$ cat config.mk
export PLATFORM = ihp-sg13g2
export DESIGN_NAME = barrel_shift_l_seq
export DESIGN_NICKNAME = d
export VERILOG_FILES = /design/src/rtl/barrel_shift_l_seq.sv
export SDC_FILE = /design/constraint.sdc
export NUM_CORES = 1
export LEC_CHECK = 0
export CAP_MARGIN = 20
export CORE_ASPECT_RATIO = 0.6
export CORE_UTILIZATION = 50
export CTS_CLUSTER_SIZE = 6
export DETAILED_ROUTE_END_ITERATION = 8
export DONT_BUFFER_PORTS = 1
export HOLD_SLACK_MARGIN = 0.15
export PLACE_DENSITY = 0.64
export SYNTH_ARGS = -nofsm -noshare
export SYNTH_HDL_FRONTEND = slang
export SYNTH_SLANG_ARGS = --single-unit
$ cat constraint.sdc
create_clock -name clk -period 3.72 [get_ports clk]
set_clock_uncertainty 0.1 [all_clocks]
set_input_delay 0.744 -clock clk [delete_from_list [all_inputs] [get_ports clk]]
set_output_delay 0.744 -clock clk [all_outputs]
set_load 0.01 [all_outputs]
$ cat src/rtl/barrel_shift_l_seq.sv
// rtl/barrel_shift_l_seq.sv - multicycle left rotate / logical shift, one log-stage per clock
//
// Purpose: rotates left (mode=0) or shifts left with zero fill (mode=1) a
//          WIDTH-bit operand by shift_amnt, applying one power-of-two stage
//          per clock so the result appears SHW cycles after acceptance.
// Ports:
//   clk, rst_n              clock, asynchronous active-low reset
//   in_valid / in_ready     producer handshake (accept in IDLE only)
//   shift_amnt [SHW-1:0]    distance 0..WIDTH-1
//   shift_str  [WIDTH-1:0]  operand
//   mode                    0 = rotate left, 1 = shift left zero fill
//   out_valid / out_ready   consumer handshake (result held under backpressure)
//   shifted_str[WIDTH-1:0]  result, holds last value until next completion
//   busy                    high while shifting or waiting for the consumer
module barrel_shift_l_seq #(
    parameter int WIDTH = 32,
    parameter int SHW   = 5
) (
    input  logic             clk,
    input  logic             rst_n,
    input  logic             in_valid,
    output logic             in_ready,
    input  logic [SHW-1:0]   shift_amnt,
    input  logic [WIDTH-1:0] shift_str,
    input  logic             mode,
    output logic             out_valid,
    input  logic             out_ready,
    output logic [WIDTH-1:0] shifted_str,
    output logic             busy
);

    typedef enum logic [1:0] {
        S_IDLE  = 2'd0,
        S_SHIFT = 2'd1,
        S_DONE  = 2'd2
    } state_t;

    state_t           state_q, state_d;
    logic [SHW-1:0]   k_q, k_d;
    logic [SHW-1:0]   amt_q, amt_d;
    logic             mode_q, mode_d;
    logic [WIDTH-1:0] work_q, work_d;
    logic [WIDTH-1:0] res_q, res_d;
    logic [WIDTH-1:0] stage_out;

    // Candidate results of every stage, computed from the working register.
    // Only the one selected by k is ever committed.
    logic [WIDTH-1:0] stage_rot [SHW];
    logic [WIDTH-1:0] stage_shl [SHW];

    for (genvar g = 0; g < SHW; g++) begin : g_stage
        localparam int D = 2 ** g;
        assign stage_rot[g] = {work_q[WIDTH-1-D:0], work_q[WIDTH-1:WIDTH-D]};
        assign stage_shl[g] = {work_q[WIDTH-1-D:0], {D{1'b0}}};
    end

    always_comb begin
        stage_out = work_q;
        for (int s = 0; s < SHW; s++) begin
            if ((k_q == SHW'(s)) && amt_q[s]) begin
                stage_out = mode_q ? stage_shl[s] : stage_rot[s];
            end
        end
    end

    always_comb begin
        state_d = state_q;
        k_d     = k_q;
        amt_d   = amt_q;
        mode_d  = mode_q;
        work_d  = work_q;
        res_d   = res_q;
        unique case (state_q)
            S_IDLE: begin
                if (in_valid) begin
                    work_d  = shift_str;
                    amt_d   = shift_amnt;
                    mode_d  = mode;
                    k_d     = '0;
                    state_d = S_SHIFT;
                end
            end
            S_SHIFT: begin
                work_d = stage_out;
                k_d    = k_q + SHW'(1);
                if (k_q == SHW'(SHW - 1)) begin
                    // Result register only changes here, so partial stage
                    // values never reach shifted_str.
                    res_d   = stage_out;
                    state_d = S_DONE;
                end
            end
            S_DONE: begin
                if (out_ready) begin
                    state_d = S_IDLE;
                end
            end
            default: state_d = S_IDLE;
        endcase
    end

    always_ff @(posedge clk or negedge rst_n) begin
        if (!rst_n) begin
            state_q <= S_IDLE;
            k_q     <= '0;
            amt_q   <= '0;
            mode_q  <= 1'b0;
            work_q  <= '0;
            res_q   <= '0;
        end else begin
            state_q <= state_d;
            k_q     <= k_d;
            amt_q   <= amt_d;
            mode_q  <= mode_d;
            work_q  <= work_d;
            res_q   <= res_d;
        end
    end

    assign in_ready    = (state_q == S_IDLE);
    assign out_valid   = (state_q == S_DONE);
    assign busy        = (state_q != S_IDLE);
    assign shifted_str = res_q;

endmodule
==> metrics.csv, run 1 <==
metric;value;unit
Worst Path Buf+Inv;5;
Post-Place Cells;659;
clk sink count;77;
final WL;25.6;mm
commonest non-fill, non-tap cell in the layout;dfrbpq_1;
CTS buffer count;17;
Max-Cap Viols;0;
Clk pin slew, worst setup/hold paths;0.03;ns
Starting Density;51.0;%
Yosys cell types;31;
crit path DAT;2.27;ns
IO Count;77;
Synth Register Bits;77;
Max VDD drop;8300;uV
first-pass GRT wire length;38.8;mm
Min-Delay Path Class;flip-flop to flip-flop;
multi-input logic area;4790;um^2
final worst path period share;58.8;%
Die Height;143;um
Post-CTS Setup Bufs;0;
WL Metal4;1.36;mm
Seq/Total Area, Yosys;39.2;%
Syn Nets;707;
Finished Layout Cells;679;
# setup viols final;0;
Skew-Pair Late Insertion Delay;0.30;ns
hold buffers post-CTS;0;
Die X-Extent;214;um
core area;18900;um^2
DR vias/cell;7.84;
DRC violations left;0;
most frequent cells in the layout;dfrbpq_1 (77), buf_1 (75), o21ai_1 (66);
share of layout cells above drive strength 1;3.68;%
layout net count;720;
Clock Root Buffer;buf_8;
power density over the cells;480;nW/um^2
startpoint types;flip-flop;
Layout area overhead;5.10;%
n_taps;0;
H-tree depth;4;
max-slew violations;0;
grt ovf;0;
Metal3 wire length;13.4;mm
count of final hold-check violations;0;
Max clock buf depth;2;
DRT Pass-1 Iters;5;
WL Metal2;10.7;mm
R2R Setup Slk;1.53;ns
Leak Pwr;599;nW
Fmax;457;MHz
Final ANT Viol Nets;0;
CP Capture Type;flip-flop;
CTS tree;done;
cell mode on critical path;buf_1;
register area;3770;um^2
PostCTS Resize Cnt;0;
Mapped Cells;665;
Final min period;2.19;ns
Tot Pwr;0.00486;W
setup_tns;0;ns
post-DR wirelength/cell;37.7;um
IO Port Bufs;0;
HPWL Detailed;20.0;mm
top-area cell type share of the netlist area;39.2;%
Crit-path slowest cell;a221oi_1;
starting DRC count in detailed routing;496;
Ys Warns;1;
Cell Rows;28;
worst path cell trace;buf_1 -> nor3_2 -> buf_1 -> nand3_1 -> buf_1 -> buf_1 -> buf_1 -> a221oi_1 -> a221oi_1 -> a21o_1;
final RePlAce weighted congestion;0.539;
critical path required time;3.80;ns
Syn Std Cell Area;9640;um^2
failing checks;max-fanout violations;
number of global-route vias before repair;5250;
detailed-route via count;5320;
Worst-Margin Slew;0.545;ns
Total GRT Usage;11.4;%
Mean Syn Cell Area;14.5;um^2
Die Area;30500;um^2
n_diodes;0;
Crit Path Max Fanout;8;
Synth area leader;dfrbpq_1;
slowest stage delay, CP;0.23;ns
delay-heaviest family, CP;buffers and inverters;
top post-synthesis cells by area;dfrbpq_1 (39%), a22oi_1 (7.2%), o21ai_1 (6.2%), a221oi_1 (4.7%), nand2_1 (4.1%);
CP Class;flip-flop to flip-flop;
initial antenna violation count;0;
Max-slew headroom;78.3;%
largest net degree at the start of global routing;78;
max-fanout violation count;1;
outcome;finished with violations;
RSZ-0062 raised after global routing;false;
Filler Cell Count;1091;
-- flip-flops by register name, indices dropped and copies added, names as in the netlist --
signal	count
shifted_str	32
work_q	32
amt_q	5
k_q	5
state_q	2
mode_q	1
-- final timing paths --
| path | start | endpoint | depth (start not counted) |
|---|---|---|---|
| setup / recovery | k_q[2]$_DFFE_PN0P_ | shifted_str[14]$_DFFE_PN0P_ | 10 |
| hold / removal | shifted_str[28]$_DFFE_PN0P_ | shifted_str[28]$_DFFE_PN0P_ | 2 |
| setup reg to reg | k_q[2]$_DFFE_PN0P_ | shifted_str[14]$_DFFE_PN0P_ | 10 |
| hold reg to reg | shifted_str[28]$_DFFE_PN0P_ | shifted_str[28]$_DFFE_PN0P_ | 2 |
| max in group asynchronous | rst_n | work_q[12]$_DFFE_PN0P_ | 0 |
| min in group asynchronous | rst_n | shifted_str[17]$_DFFE_PN0P_ | 0 |
-- synth_stat cells (all sizes together) --
| cell type | count |
|---|---|
| buf | 81 |
| dfrbpq | 77 |
| o21ai | 66 |
| a22oi | 64 |
| nand2 | 55 |
| inv | 46 |
| nor3 | 40 |
| a21oi | 37 |
| a221oi | 31 |
| nor2 | 28 |
| a21o | 23 |
| nand3 | 22 |
| mux2 | 18 |
| and3 | 14 |
| and4 | 13 |
| nor2b | 10 |
| nand2b | 8 |
| nor4 | 8 |
| and2 | 7 |
| nand3b | 5 |
| or4 | 5 |
| nand4 | 3 |
| or3 | 3 |
| or2 | 1 |
-- tightest hold or removal path, delay by kind of cell, from the launching register on --
family / cells / cell delay, ns
DFF: 1 / 0.19
and+or+nand+nor: 1 / 0.04
AOI/OAI and AO/OA: 1 / 0.04
-- cell families after synthesis --
logic type             after synthesis  synth area share (%)
and+or+nand+nor                    222                  21.7
AOI/OAI and AO/OA                  221                  24.6
buffers and inverters              127                  11.1
DFF                                 77                  39.2
muxes                               18                  3.39
-- power by group --
group | internal, W | switching (W) | total [W]
clock | 0.000645 | 0.000277 | 0.000923
combinational | 0.000708 | 0.00114 | 0.00185
sequential | 0.00169 | 0.000398 | 0.00208
total | 0.00304 | 0.00182 | 0.00486
-- per-stage QoR --
| stage | area [um^2] | util (%) | setup slack, ns | hold WS (ns) |
|---|---|---|---|---|
| floorplan | 9640 | - | 2.04 | 0.187 |
| global placement | 9360 | 49.5 | 1.70 | 0.198 |
| detailed placement | 9360 | 49.5 | 1.62 | 0.210 |
| CTS | 10100 | 53.6 | 1.61 | 0.218 |
| global route | 10100 | 53.6 | 1.37 | 0.237 |
| finish | 10100 | 53.6 | 1.53 | 0.213 |
-- final cells by class --
type	count	share of cell area [%]
multi-input combinational	461	47.3
sequential	77	37.2
clock buffer	17	7.40
timing repair buffer	75	5.37
inverter	46	2.49
clock inverter	3	0.161
-- per-layer routing --
metal / share of wire, % / vias to the layer above / track usage (%)
Metal5: 0.84 / - / 0.0808
Metal4: 5.3 / 24 / 0.0745
Metal3: 52 / 284 / 21.3
Metal2: 42 / 2509 / 24.2
Metal1: - / 2503 / -
(Power assumes the default switching activity.)
==> inputs of run 2 (changes only) <==
--- a/config.mk
+++ b/config.mk
@@ -5,6 +5,7 @@
 export SDC_FILE = /design/constraint.sdc
 export NUM_CORES = 1
 export LEC_CHECK = 0
+export ABC_AREA = 1
 export CAP_MARGIN = 20
 export CORE_ASPECT_RATIO = 0.6
 export CORE_UTILIZATION = 50
==> constraint.sdc (replaced) <==
create_clock -name clk -period 2.24 [get_ports clk]
set_clock_uncertainty 0.1 [all_clocks]
set_input_delay 0.448 -clock clk [delete_from_list [all_inputs] [get_ports clk]]
set_output_delay 0.448 -clock clk [all_outputs]
set_load 0.01 [all_outputs]
==> run 2 against run 1 <==
Compared with the run above:
- the run still ends with max-fanout violations unresolved
- register-to-register slack lost 1.1 ns
- clock power grew 66%
- critical path depth grew 2
- power grew 69%
- worst hold slack lost 0.057 ns
- sequential share of layout area shrank 2.0 points
- non-clock buffer count grew 17
- sequential power grew 64%
- final cell count grew 24%
- first-iteration DRC count shrank 29%
- setup slack lost 1.1 ns
- routed wire length shrank 3.4%
- largest cell class unchanged
==> metrics.csv, run 2 <==
metric;value;unit
hold buffers post-CTS;2;
Skew-Pair Late Insertion Delay;0.30;ns
commonest non-fill, non-tap cell in the layout;nand2_1;
Syn Nets;828;
starting DRC count in detailed routing;352;
final WL;24.7;mm
H-tree depth;4;
most frequent cells in the layout;nand2_1 (230), a21oi_1 (136), dfrbpq_1 (77), buf_1 (77), o21ai_1 (68);
setup_tns;0;ns
Crit Path Max Fanout;8;
final worst path period share;79.9;%
final RePlAce weighted congestion;0.547;
Register-to-Register Path Depth;12;
Final ANT Viol Nets;0;
post-DR wirelength/cell;29.5;um
DRC violations left;0;
Yosys cell types;29;
startpoint types;flip-flop;
Worst-Margin Slew;0.349;ns
synth cell count leaders;nand2_1 (230), a21oi_1 (136), dfrbpq_1 (77);
clk sink count;77;
Crit-path slowest cell;dfrbpq_1;
register area;3770;um^2
Max-Cap Viols;0;
RSZ-0062 raised after global routing;false;
Filler Cell Count;1124;
Syn Std Cell Area;9900;um^2
Total GRT Usage;10.7;%
n_diodes;0;
max-slew violations;0;
WP depth;12;
max-fanout violation count;1;
delay-heaviest family, CP;simple AND/OR/NAND/NOR gates;
n_taps;0;
Area after DPL;9850;um^2
Final min period;1.79;ns
slowest stage delay, CP;0.23;ns
IO Port Bufs;0;
Die X-Extent;217;um
Max VDD drop;15800;uV
worst path cell trace;nor3_1 -> nand2_1 -> buf_1 -> buf_1 -> buf_1 -> nand2_1 -> nand3_1 -> nand2_1 -> nand2_1 -> nand2_1 -> a21oi_1 -> o21ai_1;
Die Height;144;um
initial antenna violation count;0;
top post-synthesis cells by area;dfrbpq_1 (38%), nand2_1 (17%), a21oi_1 (12%), o21ai_1 (6.2%), nand3_1 (4.8%);
Fmax;559;MHz
multi-input logic area;5120;um^2
GRT Metal2 Usage;23.7;%
CTS tree;done;
Synth Register Bits;77;
Mean Syn Cell Area;12.6;um^2
Worst Path Buf+Inv;3;
Seq/Total Area, Yosys;38.1;%
Fin Hold WS;0.156;ns
DR vias/cell;6.56;
count of final hold-check violations;0;
Metal3 Use GR;19.4;%
crit path DAT;1.85;ns
CP Capture Type;flip-flop;
detailed-route via count;5504;
Starting Density;51.7;%
Leak Pwr;583;nW
Cell Rows;28;
Ys Warns;1;
global-route Metal4 utilization;0.134;%
top-area cell type share of the netlist area;38.1;%
power density over the cells;766;nW/um^2
IO Count;77;
grt ovf;0;
HPWL Detailed;19.7;mm
Layout area overhead;8.25;%
PostCTS Resize Cnt;0;
layout net count;880;
# setup viols final;0;
Synth Flop Type;dfrbpq_1;
number of global-route vias before repair;5475;
Finished Layout Cells;839;
Max clock buf depth;2;
share of layout cells above drive strength 1;7.75;%
Clk pin slew, worst setup/hold paths;0.03;ns
GR peak layer;Metal2;
Max-slew headroom;86.1;%
Clock Root Buffer;buf_8;
DRT Pass-1 Iters;5;
critical path required time;2.31;ns
core area;19200;um^2
R2R Setup Slk;0.45;ns
fin area;10700;um^2
top-count cell post-synth;nand2_1;
Tot Pwr;0.00821;W
CTS buffer count;17;
Post-CTS Setup Bufs;0;
CP Class;flip-flop to flip-flop;
cell mode on critical path;nand2_1;
outcome;finished with violations;
first-pass GRT wire length;37.3;mm
Synth area leader;dfrbpq_1;
Mapped Cells;786;
Min-Delay Path Class;input port to asynchronous set/reset pin;
largest net degree at the start of global routing;78;
Die Area;31200;um^2
Post-Place Cells;813;
failing checks;max-fanout violations;
run 2: cell types whose count changed after synthesis, moves of 13 or more:
cell	delta
a21o_1	-22
a21oi_1	+99
a221oi_1	-30
a22oi_1	-64
and3_1	-14
and4_1	-13
buf_1	-25
mux2_1	-15
nand2_1	+175
nand3_1	+30
nor2_1	+17
nor3_1	-37
run 2: final timing paths:
path | start | end
setup / recovery | k_q[0]$_DFFE_PN0P_ | work_q[16]$_DFFE_PN0P_
max in group asynchronous | rst_n | work_q[28]$_DFFE_PN0P_
setup reg to reg | k_q[0]$_DFFE_PN0P_ | work_q[16]$_DFFE_PN0P_
hold / removal | rst_n | work_q[30]$_DFFE_PN0P_
min in group clk | shift_amnt[1] | amt_q[1]$_DFFE_PN0P_
hold reg to reg | work_q[30]$_DFFE_PN0P_ | work_q[30]$_DFFE_PN0P_
run 2: per-stage QoR:
step / utilization, % / setup slack, ns
3_5_place_dp: 51.4 / 0.513
5_1_grt: 55.9 / 0.278
3_3_place_gp: 51.4 / 0.569
2_1_floorplan: - / 0.981
6_report: 55.9 / 0.451
4_1_cts: 55.6 / 0.488
run 2: layout make-up:
type / instances / area share (%)
Clock inverter: 3 / 0.152
Clock buffer: 17 / 7.00
Timing Repair Buffer: 92 / 7.03
Sequential cell: 77 / 35.2
Inverter: 53 / 2.85
Multi-Input combinational cell: 597 / 47.8
run 2: kinds of logic (layout without fill, tap and decap cells):
logic type / after synthesis / in the layout / share of synthesized area [%]
flip-flops: 77 / 77 / 38.1
AND/OR/NAND/NOR: 379 / 379 / 30.9
AO/OA/AOI/OAI: 215 / 215 / 20.3
buffers and inverters: 112 / 165 / 10.2
multiplexers: 3 / 3 / 0.550
run 2: metal layers:
layer | vias to the layer above | routed length, um
Metal1 | 2732 | -
Metal2 | 2577 | 11100
Metal3 | 183 | 12700
Metal4 | 12 | 916
Metal5 | - | 53
run 2: report_power, final:
group / switching [W] / internal, W
sequential: 0.000560 / 0.00286
clock: 0.000460 / 0.00107
combinational: 0.00209 / 0.00116
total: 0.00311 / 0.00510
==> inputs of run 3 (changes only) <==
--- a/config.mk
+++ b/config.mk
@@ -5,7 +5,7 @@
 export SDC_FILE = /design/constraint.sdc
 export NUM_CORES = 1
 export LEC_CHECK = 0
-export ABC_AREA = 1
+export ABC_AREA = 0
 export CAP_MARGIN = 20
 export CORE_ASPECT_RATIO = 0.6
 export CORE_UTILIZATION = 50
@@ -13,7 +13,7 @@
 export DETAILED_ROUTE_END_ITERATION = 8
 export DONT_BUFFER_PORTS = 1
 export HOLD_SLACK_MARGIN = 0.15
-export PLACE_DENSITY = 0.64
+export PLACE_DENSITY = 0.66
 export SYNTH_ARGS = -nofsm -noshare
 export SYNTH_HDL_FRONTEND = slang
 export SYNTH_SLANG_ARGS = --single-unit
==> constraint.sdc (replaced) <==
create_clock -name clk -period 1.53 [get_ports clk]
set_clock_uncertainty 0.1 [all_clocks]
set_input_delay 0.306 -clock clk [delete_from_list [all_inputs] [get_ports clk]]
set_output_delay 0.306 -clock clk [all_outputs]
set_load 0.01 [all_outputs]
==> run 3 against run 2 <==
Compared with the run above:
- the run still ends with max-fanout violations unresolved
- non-clock buffer count grew 65
- critical path type unchanged
- sequential share of layout area shrank 1.7 points
- via count grew 3.7%
- register-to-register slack lost 0.39 ns
- highest routed layer unchanged
- largest power group unchanged
==> metrics.csv, run 3 (synthesized netlist as in run 1, its figures left out) <==
metric;value;unit
Worst-Margin Slew;0.271;ns
Die X-Extent;214;um
Layout area overhead;16.9;%
core area;18900;um^2
max-slew violations;0;
DR vias/cell;7.50;
H-tree depth;4;
R2R Setup Slk;0.06;ns
Metal3 Use GR;21.8;%
Cell Rows;28;
number of global-route vias before repair;5746;
Flop pwr share;41.3;%
power density over the cells;1090;nW/um^2
n_taps;0;
CP Class;flip-flop to flip-flop;
outcome;finished with violations;
Leak Pwr;552;nW
Clk pin slew, worst setup/hold paths;0.03;ns
setup_tns;0;ns
Max-slew headroom;89.2;%
Max clock buf depth;2;
cell mode on critical path;a221oi_1;
Die Area;30500;um^2
detailed-route via count;5705;
final worst path period share;95.8;%
share of layout cells above drive strength 1;9.59;%
crit path DAT;1.55;ns
Max-Cap Viols;0;
initial antenna violation count;0;
Worst Path Buf+Inv;1;
most frequent cells in the layout;buf_1 (79), dfrbpq_1 (74), o21ai_1 (66);
Starting Density;51.0;%
Final ANT Viol Nets;0;
# setup viols final;0;
CP Capture Type;flip-flop;
switching share of power;37.1;%
power share of the clock group;18.4;%
Total GRT Usage;11.8;%
Max VDD drop;23300;uV
clk sink count;77;
final RePlAce weighted congestion;0.535;
Psw;0.00455;W
starting DRC count in detailed routing;503;
DRT Pass-1 Iters;5;
failing checks;max-fanout violations;
HPWL Detailed;20.4;mm
grt ovf;0;
reg2reg end;shifted_str[14]$_DFFE_PN0P_;
Die Height;143;um
Clock Root Buffer;buf_8;
count of final hold-check violations;0;
delay-heaviest family, CP;compound AO/OA/AOI/OAI gates;
layout net count;802;
Final min period;1.47;ns
n_diodes;0;
DRC violations left;0;
CTS buffer count;17;
Fmax;682;MHz
critical path required time;1.61;ns
GR peak layer;Metal2;
max-fanout violation count;1;
post-DR wirelength/cell;35.4;um
IO Count;77;
largest net degree at the start of global routing;78;
CTS tree;done;
hold buffers post-CTS;40;
Min-Delay Path Class;input port to asynchronous set/reset pin;
Fin Hold WS;0.0169;ns
Crit Path Max Fanout;8;
P_int;0.00772;W
Register-to-Register Path Depth;6;
GRT Metal2 Usage;25.4;%
Skew-Pair Late Insertion Delay;0.30;ns
Crit-path slowest cell;a221oi_1;
final WL;26.9;mm
Combinational Power Share;40.3;%
IO Port Bufs;0;
RR Startpoint;k_q[3]$_DFFE_PN0P_;
first-pass GRT wire length;40.8;mm
worst path cell trace;nor3_2 -> nand3_1 -> buf_2 -> a221oi_1 -> a221oi_1 -> a21o_1;
slowest stage delay, CP;0.25;ns
startpoint types;flip-flop;
global-route Metal4 utilization;0.343;%
commonest non-fill, non-tap cell in the layout;buf_1;
==> run 3: power groups by stage <==
stage                     sequential, W  clock (W)  combinational, W
after global routing            0.00517    0.00236           0.00539
after detailed placement        0.00507          0           0.00461
final                           0.00507    0.00225           0.00495
after floorplan                 0.00446          0           0.00370
after global placement          0.00504          0           0.00451
after CTS                       0.00505    0.00226           0.00471
==> run 3: cell type report <==
| type | count | area, um^2 |
|---|---|---|
| Inverter | 46 | 252 |
| Fill cell | 1012 | 7640 |
| Timing Repair Buffer | 157 | 1640 |
| Multi-Input combinational cell | 461 | 4830 |
| Sequential cell | 77 | 3780 |
| Clock buffer | 17 | 749 |
| Clock inverter | 3 | 16.3 |
==> run 3: timing repair <==
item / CTS / global route
setup endpoints to repair: 1 / 62
setup buffers: 0 / 12
pin swaps: 0 / 8
gates resized for setup: 1 / 19
endpoints found under the hold margin: 116 / 77
==> run 3: through the flow <==
stage / power (W) / instances / cell area [um^2] / utilization, % / worst slack, ns
after global routing: 0.0129 / 761 / 11300 / 59.6 / -0.00721
after global placement: 0.00955 / 689 / 9690 / 51.3 / 0.0184
after floorplan: 0.00817 / 665 / 9640 / - / 0.217
after detailed placement: 0.00967 / 689 / 9690 / 51.3 / -0.0129
after CTS: 0.0120 / 749 / 11100 / 58.8 / 0.0270
final: 0.0123 / 761 / 11300 / 59.6 / 0.0646
==> run 3: layer usage <==
metal	vias up	wire length (um)
Metal5	-	315
Metal4	26	1530
Metal3	309	13600
Metal2	2705	11400
Metal1	2665	-
==> run 3: how the worst max path moves through the flow <==
stage                                   from                           to  slack, ns  cells after the start
final                     k_q[3]$_DFFE_PN0P_  shifted_str[14]$_DFFE_PN0P_       0.06                      6
after global routing      k_q[1]$_DFFE_PN0P_  shifted_str[21]$_DFFE_PN0P_     -0.007                      9
after CTS                 k_q[3]$_DFFE_PN0P_       work_q[19]$_DFFE_PN0P_       0.03                      7
after detailed placement  k_q[3]$_DFFE_PN0P_        work_q[5]$_DFFE_PN0P_      -0.01                      6
after global placement    k_q[2]$_DFFE_PN0P_        work_q[5]$_DFFE_PN0P_       0.02                      6
after floorplan           k_q[2]$_DFFE_PN0P_  shifted_str[14]$_DFFE_PN0P_       0.22                      9
